<file path="src/rtl/arb_mux4.sv">
// Four-requester round-robin arbiter that steers a shared 4:1 mux of requester
// words into one output register with a valid/ready handshake.
module arb_mux4 #(
    parameter int WIDTH = 32
) (
    input  logic             clk,
    input  logic             reset,
    input  logic [3:0]       req,
    input  logic [WIDTH-1:0] a,
    input  logic [WIDTH-1:0] b,
    input  logic [WIDTH-1:0] c,
    input  logic [WIDTH-1:0] d,
    output logic [3:0]       gnt,
    output logic             s0,
    output logic             s1,
    output logic [WIDTH-1:0] out_data,
    output logic             out_valid,
    input  logic             out_ready
);

    // Output handshake: a word moves to the consumer on a rising edge where
    // out_valid and out_ready are both 1; out_data is stable while out_valid
    // is 1 and out_ready is 0.
    logic [1:0]       ptr_q, ptr_d;
    logic [1:0]       sel_q, sel_d;
    logic [WIDTH-1:0] out_data_q, out_data_d;
    logic             out_valid_q, out_valid_d;

    logic             load_en;
    logic             win;
    logic [1:0]       win_idx;
    logic [1:0]       scan_idx;
    logic [1:0]       mux_sel;
    logic [WIDTH-1:0] mux_ab, mux_cd, mux_out;

    assign load_en = !out_valid_q || out_ready;

    // Rotating priority scan starting at ptr_q; reset suppresses any grant.
    always_comb begin
        win      = 1'b0;
        win_idx  = 2'd0;
        scan_idx = 2'd0;
        for (int k = 0; k < 4; k++) begin
            scan_idx = ptr_q + 2'(k);
            if (!win && req[scan_idx]) begin
                win     = 1'b1;
                win_idx = scan_idx;
            end
        end
        if (!load_en || reset) begin
            win = 1'b0;
        end
    end

    always_comb begin
        gnt     = 4'b0000;
        mux_sel = sel_q;
        if (win) begin
            gnt          = 4'b0000;
            gnt[win_idx] = 1'b1;
            mux_sel      = win_idx;
        end
    end

    assign s0 = mux_sel[0];
    assign s1 = mux_sel[1];

    // Two-level mux2 tree: s0 picks within each pair, s1 picks the pair.
    assign mux_ab  = s0 ? b : a;
    assign mux_cd  = s0 ? d : c;
    assign mux_out = s1 ? mux_cd : mux_ab;

    always_comb begin
        ptr_d       = ptr_q;
        sel_d       = sel_q;
        out_data_d  = out_data_q;
        out_valid_d = out_valid_q;
        if (win) begin
            out_data_d  = mux_out;
            out_valid_d = 1'b1;
            ptr_d       = win_idx + 2'd1;
            sel_d       = win_idx;
        end else if (load_en) begin
            out_valid_d = 1'b0;
        end
    end

    always_ff @(posedge clk) begin
        if (reset) begin
            ptr_q       <= 2'd0;
            sel_q       <= 2'd0;
            out_data_q  <= '0;
            out_valid_q <= 1'b0;
        end else begin
            ptr_q       <= ptr_d;
            sel_q       <= sel_d;
            out_data_q  <= out_data_d;
            out_valid_q <= out_valid_d;
        end
    end

    assign out_data  = out_data_q;
    assign out_valid = out_valid_q;

endmodule
</file>
<file path="config.mk">
export PLATFORM = ihp-sg13g2
export DESIGN_NAME = arb_mux4
export DESIGN_NICKNAME = d
export VERILOG_FILES = /design/src/rtl/arb_mux4.sv
export SDC_FILE = /design/constraint.sdc
export NUM_CORES = 1
export LEC_CHECK = 0
export BUFFER_PORTS_ARGS = -buffer_cell sg13g2_buf_2
export CORE_UTILIZATION = 43
export DETAILED_ROUTE_END_ITERATION = 16
export GPL_ROUTABILITY_DRIVEN = 0
export PLACE_DENSITY = 0.86
export SYNTH_ARGS = -nofsm -noshare
export SYNTH_HDL_FRONTEND = slang
export SYNTH_SLANG_ARGS = --single-unit
</file>
<file path="constraint.sdc">
create_clock -name clk -period 1.1 [get_ports clk]
set_input_delay 0.055 -clock clk [delete_from_list [all_inputs] [get_ports clk]]
set_output_delay 0.055 -clock clk [all_outputs]
set_load 0.005 [all_outputs]
</file>
Yosys cells after proc, flatten, opt, wreduce, memory -nomap -nowiden --
Index checks and enable logic that the tools add are counted.
Storage, ports and cells: bits of input ports 135, register bits 37, word-level logic and storage cells 52
Cells by class: muxes and demuxes 26, reductions and logical operators 12, magnitude comparators 6, add/subtract/negate cells 4
Operators by type and width (number):
- 2-to-1 mux 32 bit | 3
- < comparator 2 x 3 -> 1 bit, second input constant | 5
- 2-to-1 mux 1 bit | 12
- 2-to-1 mux 2 bit | 5
- binary-select mux 1 bit (select 2 bit) | 4
- logical NOT 1 bit | 5
- adder 2 x 1 -> 2 bit, second input constant | 2
- adder 2 bit, second input constant | 2
- logical AND 1 bit | 4
- 2-to-1 mux 4 bit | 1
- demux 1 bit (select 2 bit) | 1
- >= comparator 2 x 1 -> 1 bit, second input constant | 1
- logical OR 1 bit | 2
- nonzero test 2 bit | 1

Logic depth before layout (Yosys ltp) --
Gate-level depths: netlist of run 1.
depth in word-level cells 17, gate-level depth with buffers 10, mapped depth without buffers 6

Worst setup path before layout of run 1 --
No wires, ideal clock.
kind flip-flop to flip-flop, start reg out_valid_q (netlist: out_valid), end reg out_data_q[0] (netlist: out_data[0]), period minus slack after synthesis 1.153 ns, cell stages (with the launch flop) 11, slack -0.053 ns, buffers on the path 4, arrival 1.026 ns, cells stage by stage dfrbpq_1 nor2b_1 or3_1 buf_2 nand2_1 buf_4 buf_4 buf_4 a21oi_1 o21ai_1 nand3_1
Between the ends: cells in the longest elaborated chain, start to end 8, elaborated cells on any way between the ends 9, those cells by class 5 x mux; 4 x reduce/logical
Ends and longest elaborated chain:
- start, declared | RTL line 27 | logic out_valid_q, out_valid_d;
- start signal, assigned | RTL line 98 | out_valid_q <= out_valid_d;
- logical NOT 1 bit (*) | RTL line 36 | assign load_en = !out_valid_q || out_ready;
- logical OR 1 bit (*) | RTL line 36
- logical NOT 1 bit (*) | RTL line 50 | if (!load_en || reset) begin
- logical OR 1 bit (*) | RTL line 50
- 2-to-1 mux 1 bit (*) | RTL line 50
- 2-to-1 mux 2 bit | RTL line 58 | if (win) begin
- 2-to-1 mux 32 bit (on tied branches) | RTL line 69, 70
- 2-to-1 mux 32 bit | RTL line 71 | assign mux_out = s1 ? mux_cd : mux_ab;
- end signal, assigned | RTL line 97 | out_data_q <= out_data_d;
- end, declared | RTL line 26 | logic [WIDTH-1:0] out_data_q, out_data_d;
Mark *: on every way between the ends. The rest lies on a longest branch, timed or not. A chain may end at the register's enable or synchronous reset.

Final worst setup path of run 1 --
start reg ptr_q[1], end reg out_data_q[27] (netlist: out_data[27])
Between the ends: cells in the longest elaborated chain, start to end 16, elaborated cells on any way between the ends 30, those cells by class 3 x add/sub; 21 x mux; 6 x reduce/logical
Ends and longest elaborated chain:
- start, declared | RTL line 24 | logic [1:0] ptr_q, ptr_d;
- start signal, assigned | RTL line 95 | ptr_q <= ptr_d;
- parallel branches: the longest is 16 deep, another holds adder 2 x 1 -> 2 bit
Parallel ways; which one is timed is not known. The select of a mux whose other input is x is not followed.

==> results of run 1 <==
[metal layers]
layer,track usage,wire (µm),vias to the layer above
Metal1,-,-,1816
Metal4,0.00482,693,0
Metal2,0.271,9290,1587
Metal3,0.151,6870,102
Metal5,0,0,-
[final cells by class]
class | instances | area [µm²] | area share
repair buffers | 278 | 3290 | 0.378
flip-flops and latches | 37 | 1820 | 0.209
clock inverters | 3 | 16.3 | 0.00188
tie cells | 37 | 269 | 0.0309
multi-input cells | 253 | 2980 | 0.343
clock buffers | 9 | 131 | 0.0150
inverters | 33 | 185 | 0.0213
[cells in the mapped netlist (2+ instances only)]
master    instances
o21ai_1          32
and2_1            3
a21oi_1          33
mux2_1           29
nand2_1          32
dfrbpq_1         37
buf_1            15
and3_1           29
nor2b_1           8
nand3_1          29
nor3_1            4
nand2b_1          3
mux4_1            3
inv_1            33
buf_2            13
a221oi_1          2
a21o_1            4
buf_4             4
nor2_1            7
nand3b_1         29
[kinds of logic after synthesis]
family / synth area share
other: 0.00142
buffers and inverters: 0.0907
AO/OA/AOI/OAI: 0.131
flip-flops: 0.354
XOR/XNOR: 0.00283
multiplexers: 0.125
AND/OR/NAND/NOR: 0.295
[state kept, by name, summed over array words and instances, names as in the netlist]
register / flops
sel_q: 2
out_valid: 1
ptr_q: 2
out_data: 32
[cell usage in the layout (no fill, tap or decap), types with 2 or more instances in the layout]
| cell | n |
|---|---|
| and3_1 | 29 |
| tiehi | 37 |
| a21oi_2 | 5 |
| buf_1 | 43 |
| mux4_1 | 3 |
| inv_1 | 35 |
| buf_8 | 29 |
| a21oi_1 | 28 |
| buf_16 | 11 |
| nand2b_1 | 3 |
| dfrbpq_2 | 3 |
| buf_4 | 13 |
| dfrbpq_1 | 34 |
| nor2b_1 | 5 |
| nand2_1 | 17 |
| nand2_2 | 16 |
| nor2b_2 | 3 |
| mux2_1 | 29 |
| nand3b_1 | 29 |
| nand3_1 | 29 |
| buf_2 | 191 |
| nor3_2 | 4 |
| nor2_1 | 3 |
| nor4_2 | 2 |
| a21o_1 | 4 |
| a221oi_1 | 2 |
| o21ai_1 | 32 |
| and2_1 | 3 |
| nor2_2 | 4 |
[metrics by stage]
stage | hold slack [ns] | area (µm²) | cells | power (W) | TNS, ns
5_1_grt | 0.0629 | 8690 | 650 | 0.00444 | -11.82
3_5_place_dp | 0.293 | 7540 | 614 | 0.00325 | -6.25
6_report | 0.0763 | 8690 | 650 | 0.00425 | -7.98
2_1_floorplan | 0.198 | 5410 | 392 | 0.00268 | -0.797
4_1_cts | 0.0717 | 8020 | 641 | 0.00398 | -5.06
3_3_place_gp | 0.289 | 7540 | 614 | 0.00320 | -3.00
[power by group]
group / switching, W / internal (W)
Sequential: 0.0000641 / 0.00206
Clock: 0.000318 / 0.000308
Combinational: 0.000589 / 0.000914
Total: 0.000971 / 0.00328
[what timing repair did]
item,CTS,global route
gates resized for setup,36,71
endpoints found under the setup margin,41,42
endpoints found under the hold margin,0,0
hold buffers,0,0
gates cloned,0,0
pin swaps,25,26
setup buffers,16,12
[worst max-delay path: cells and delay by family, from the launching register on]
kind            cells  cell delay (ns)
flops               1             0.21
buf+inv             4             0.35
compound gates      4             0.48
simple gates        2             0.18
[path summary, 6_finish.rpt]
check	start	endpoint	slack, ns	cells after the start
min reg2reg	out_data[7]$_SDFFE_PP0P_	out_data[7]$_SDFFE_PP0P_	0.33	2
max	ptr_q[1]$_SDFFE_PP0P_	out_data[27]$_SDFFE_PP0P_	-0.27	10
min	out_ready	out_valid$_SDFFE_PP0P_	0.08	3
max reg2reg	ptr_q[1]$_SDFFE_PP0P_	out_data[27]$_SDFFE_PP0P_	-0.27	10
==> results.cfg, run 1 <==
[synth]
syn_area_per_cell_um2 = 14.4
mappedNetlistArea_um2 = 5120
ys_types = 27
yosysTopAreaCellShare = 0.354
ys_seq_area_frac = 0.354
synth_seq_cells = 37
synth_area_leader_cell = dfrbpq_1
synthCells = 356
yosys-top-cells-area = dfrbpq_1 35%, mux2_1 10%, and3_1 7.2%
ys.warnings.count = 1
dominantRegCellSynth = dfrbpq_1

[sta]
fmax_mhz = 732
min_period_over_period = 1.24
setup_viol = 41
rsz0062_at_grt = yes
finalMaxSlewViolations = 0
max-slew-margin-rel = 0.926
min_period_ns = 1.37
finalClockSkew_ns = 0.00552
setup_slack_ns = -0.265
hold_viol_final = 0
tightestPinTransition_ns = 0.186
drv_fanout = 0

[routing]
ant_nets = 0
vias = 3505
drt_wl_total_um = 16800
drcViolationCount = 0
drt_iter0_drc = 227
via_per_inst = 5.39
dr.pass1.iters = 5
wl_per_cell_um = 25.9

[critical_path]
end_kind = flop
worstSetupStartpointType = flop
slowest_delay_ns = 0.21
crit_path_frequent_cell = o21ai_1
critPathRequiredTime_ns = 1.20
path_max_fanout = 8
critPathSlowestCell = dfrbpq_2
cp.arrival_ns = 1.46
cp_cell_sequence = o21ai_1, a221oi_1, o21ai_1, buf_2, buf_16, buf_16, buf_8, and3_1, o21ai_1, nand3_1
crit_type = reg -> reg

[pwr]
power.density_nw_per_um2 = 489
peakVddDrop_uv = 4510
p_leak_nw = 263

[clock_tree]
cts_tree = built
clk_pin_slew_worst_paths_ns = 0.04
cts.sinks = 37
numCtsBuffers = 9
htreeDepth = 3
clk_latency_ns = 0.22
root_buffer = buf_4
clockBufferDepth = 2

[worst_hold_path]
hp-class = in -> reg

[global_routing]
grt_first_pass_wirelength_um = 24500
grt_use_total = 0.103
grt_pass1_vias = 3546
gr-total-overflow = 0
grt_max_degree = 9
antenna_found_initial = 0

[finish]
fill_cells = 496
post-route-util = 0.757
diodes = 0
final_nets = 784
syn_to_final_growth_pct = 69.7
drive_above_1_share = 0.434

[placement]
io_buffers = 173
place_ws_ns = -0.226
hpwl_um = 13200

[die]
taps = 0
die_h_um = 144
coreArea_um2 = 11500
rows = 28
initial_core_util = 0.446
die_area_um2 = 20800
die_w_um = 144
num_io_pins = 174

[run_status]
status = complete, but fails checks
violations = setup timing

[job]
maxCapViolCount = 0
(Power assumes the default switching activity.)
==> run 2, diff against run 1 <==
Settings changed: HOLD_SLACK_MARGIN from default to 0.08.
==> results.cfg, run 2 (synthesized netlist as in run 1, its figures left out) <==
[finish]
final_common_cell = buf_2
post-route-util = 0.721
final_nets = 780
drive_above_1_share = 0.406
largest_reg_flops = 32
syn_to_final_growth_pct = 61.6
fill_cells = 556
diodes = 0
most-common-layout-cells = 192 x buf_2, 45 x buf_1, 37 x tiehi

[pwr]
p_leak_nw = 269
power.density_nw_per_um2 = 493
peakVddDrop_uv = 4400
finalPower_w = 0.00408

[sta]
setup_slack_ns = -0.221
fmax_mhz = 757
setup_viol = 41
finalClockSkew_ns = 0.00525
drv_fanout = 0
finalMaxSlewViolations = 0
tightestPinTransition_ns = 0.190
min_period_over_period = 1.20
hold_viol_final = 0
min_period_ns = 1.32
rsz0062_at_grt = yes
max-slew-margin-rel = 0.924

[die]
rows = 28
initial_core_util = 0.446
coreArea_um2 = 11500
die_h_um = 144
die_area_um2 = 20800
taps = 0
die_w_um = 144
num_io_pins = 174

[run_status]
status = complete, but fails checks
violations = setup timing

[clock_tree]
clk_latency_ns = 0.22
cts_tree = built
clockBufferDepth = 2
clk_pin_slew_worst_paths_ns = 0.04
root_buffer = buf_4
cts.sinks = 37
htreeDepth = 3
numCtsBuffers = 9

[critical_path]
cp.arrival_ns = 1.42
r2r_start = ptr_q[1]$_SDFFE_PP0P_
startpoint = ptr_q[1]$_SDFFE_PP0P_
reg2reg_slack_ns = -0.22
critPathCapture = out_data[28]$_SDFFE_PP0P_
crit_type = reg -> reg
critPathRequiredTime_ns = 1.20
reg2reg_to = out_data[28]$_SDFFE_PP0P_
worstSetupStartpointType = flop
path_max_fanout = 8
end_kind = flop
r2r_cells = 9

[routing]
wl_metal2_um = 8890
via_per_inst = 5.41
drt_wl_total_um = 16500
drt_iter0_drc = 242
ant_nets = 0
drcViolationCount = 0
dr.pass1.iters = 4
vias = 3497
metal4_length_um = 943
wl_metal3_um = 6710
wl_per_cell_um = 25.6

[global_routing]
gr-total-overflow = 0
grt_max_degree = 9
grt_first_pass_wirelength_um = 24500
antenna_found_initial = 0
grt_use_total = 0.103
grt_pass1_vias = 3556

[job]
maxCapViolCount = 0

[worst_hold_path]
hp-class = in -> reg

[placement]
io_buffers = 173
hpwl_um = 13200
==> run 2: metrics by stage <==
| stage | setup TNS, ns | std cells | hold slack [ns] | setup slack, ns | cell area (µm²) |
|---|---|---|---|---|---|
| 2_1_floorplan | -0.797 | 392 | 0.198 | -0.0348 | 5410 |
| 3_3_place_gp | -3.00 | 614 | 0.289 | -0.118 | 7540 |
| 3_5_place_dp | -6.25 | 614 | 0.293 | -0.226 | 7540 |
| 4_1_cts | -5.06 | 642 | 0.0882 | -0.160 | 8040 |
| 5_1_grt | -12.33 | 646 | 0.0952 | -0.393 | 8280 |
| 6_report | -6.93 | 646 | 0.105 | -0.221 | 8280 |
==> run 2: how the worst min path moves through the flow <==
stage                             start                         to  cells after the start
2_1_floorplan                    req[2]     out_valid$_SDFFE_PP0P_                      2
3_3_place_gp                  out_ready     out_valid$_SDFFE_PP0P_                      3
3_5_place_dp   out_data[3]$_SDFFE_PP0P_                out_data[3]                      1
4_1_cts                           reset      ptr_q[1]$_SDFFE_PP0P_                      3
5_1_grt                           d[29]  out_data[29]$_SDFFE_PP0P_                      5
6_report                          reset      ptr_q[1]$_SDFFE_PP0P_                      3
==> run 2: timing repair <==
action                                  CTS  global route
setup buffers                            16             8
endpoints found under the hold margin     1             0
gates cloned                              0             0
endpoints found under the setup margin   41            42
gates resized for setup                  36            29
pin swaps                                25            13
hold buffers                              1             0
==> run 2: critical path, stage by stage (launching register included) <==
cell and delay (ns):
dfrbpq_2 0.20, o21ai_1 0.07, a221oi_1 0.09, o21ai_1 0.20, buf_4 0.20, buf_8 0.10, buf_16 0.07, mux2_1 0.16
nand2_1 0.04, nand3_1 0.07
==> run 2: where the power goes <==
group	internal (W)	switching, W	total, W
Sequential	0.00206	0.0000623	0.00212
Combinational	0.000790	0.000550	0.00134
Clock	0.000308	0.000316	0.000624
==> run 2: per-layer routing <==
layer / up-vias / global-route usage / share of wire
Metal1: 1807 / - / -
Metal2: 1549 / 0.272 / 0.54
Metal3: 138 / 0.151 / 0.41
Metal4: 3 / 0.00482 / 0.057
Metal5: - / 0 / 0.00030
==> run 2: layout make-up <==
cell class / count / area (µm²) / share of cell area
Clock buffer: 9 / 131 / 0.0158
Clock inverter: 3 / 16.3 / 0.00197
Inverter: 33 / 181 / 0.0219
Multi-Input combinational cell: 253 / 2930 / 0.355
Sequential cell: 37 / 1820 / 0.220
Tie cell: 37 / 269 / 0.0324
Timing Repair Buffer: 274 / 2930 / 0.354
==> run 3, diff against run 2 <==
Settings changed: CAP_MARGIN from default to 10, CORE_UTILIZATION 43 to 42, CTS_CLUSTER_SIZE from default to 7, PLACE_DENSITY 0.86 to 0.84.
==> results.cfg, run 3 (synthesized netlist as in run 1, its figures left out) <==
[finish]
syn_to_final_growth_pct = 60.1
final_nets = 775
largest_reg_flops = 32
drive_above_1_share = 0.399
post-route-util = 0.705
final_cells = 641
final_common_cell = buf_2
diodes = 0
most-common-layout-cells = 190 x buf_2, 42 x buf_1, 37 x tiehi

[sta]
timing.hold.ws_ns = 0.105
setup_slack_ns = -0.177
finalMaxSlewViolations = 0
setup_tns_ns = -4.50
min_period_ns = 1.28
setup_viol = 40
fmax_mhz = 783
rsz0062_at_grt = yes
tightestPinTransition_ns = 0.182
hold_viol_final = 0
drv_fanout = 0
max-slew-margin-rel = 0.927
finalClockSkew_ns = 0.00712
min_period_over_period = 1.16

[critical_path]
cp.arrival_ns = 1.22
worstSetupStartpointType = flop
path_max_fanout = 4
crit_type = reg -> out
critPathRequiredTime_ns = 1.04
end_kind = output pin

[placement]
dp.cells = 614
io_buffers = 173
hpwl_um = 12800

[die]
die_h_um = 145
die_area_um2 = 21100
taps = 0
rows = 28
num_io_pins = 174
coreArea_um2 = 11600
die_w_um = 145
initial_core_util = 0.440

[pwr]
peakVddDrop_uv = 13200
power.density_nw_per_um2 = 496
finalPower_w = 0.00406
p_leak_nw = 284

[job]
maxCapViolCount = 0

[global_routing]
grt_first_pass_wirelength_um = 23100
grt_pass1_vias = 3509
grt_max_degree = 9
grt_use_total = 0.0967
antenna_found_initial = 0
gr-total-overflow = 0

[worst_hold_path]
hp-class = in -> reg

[routing]
dr.pass1.iters = 4
drt_wl_total_um = 15800
wl_per_cell_um = 24.6
ant_nets = 0
drcViolationCount = 0
vias = 3385
drt_iter0_drc = 194
via_per_inst = 5.28

[clock_tree]
clockBufferDepth = 2
numCtsBuffers = 9
root_buffer = buf_4
cts_tree = built
clk_latency_ns = 0.23
clk_pin_slew_worst_paths_ns = 0.04
cts.sinks = 37
htreeDepth = 3

[run_status]
violations = setup timing
status = complete, but fails checks
[run 3: through the flow]
| stage | cell area, µm² | setup slack [ns] |
|---|---|---|
| global placement | 7500 | -0.118 |
| detailed placement | 7500 | -0.201 |
| floorplan | 5410 | -0.0348 |
| global route | 8200 | -0.241 |
| finish | 8200 | -0.177 |
| CTS | 7990 | -0.124 |
[run 3: routing by layer]
metal | part of all wire | vias up | wire length, µm | track usage
Metal1 | - | 1792 | - | -
Metal3 | 0.43 | 101 | 6820 | 0.153
Metal5 | 0 | - | 0 | 0
Metal4 | 0.038 | 0 | 596 | 0.00153
Metal2 | 0.53 | 1492 | 8350 | 0.244
[run 3: what timing repair did]
item / CTS / global route
pin swaps: 17 / 14
setup buffers: 10 / 5
hold endpoints to repair: 1 / 0
hold buffers: 1 / 0
endpoints found under the setup margin: 40 / 40
resized for setup: 43 / 30
[run 3: cell type report]
| cell class | count | area [µm²] |
|---|---|---|
| timing repair buffer | 269 | 2860 |
| tie | 37 | 269 |
| clock inverter | 3 | 16.3 |
| sequential | 37 | 1820 |
| multi-input combinational | 253 | 2910 |
| clock buffer | 9 | 131 |
| inverter | 33 | 194 |
| fill | 567 | 3440 |
[run 3: worst max-delay path, cell delays in order, from the launching register on]
cell	delay, ns
dfrbpq_1	0.19
nor2b_2	0.09
or3_1	0.17
buf_8	0.10
nor3_2	0.16
buf_8	0.12
a21o_1	0.08
buf_2	0.09
[run 3: path summary, 6_finish.rpt]
| check | startpoint | end | slack (ns) | cells past startpoint |
|---|---|---|---|---|
| min | a[0] | out_data[0]$_SDFFE_PP0P_ | 0.11 | 4 |
| min reg2reg | out_data[17]$_SDFFE_PP0P_ | out_data[17]$_SDFFE_PP0P_ | 0.33 | 2 |
| max | out_valid$_SDFFE_PP0P_ | s1 | -0.18 | 7 |
| max reg2reg | ptr_q[0]$_SDFFE_PP0P_ | out_data[7]$_SDFFE_PP0P_ | -0.15 | 9 |
[run 3: power breakdown]
part / total (W) / switching (W) / internal (W)
clock: 0.000639 / 0.000331 / 0.000308
sequential: 0.00212 / 0.0000652 / 0.00205
combinational: 0.00131 / 0.000533 / 0.000773
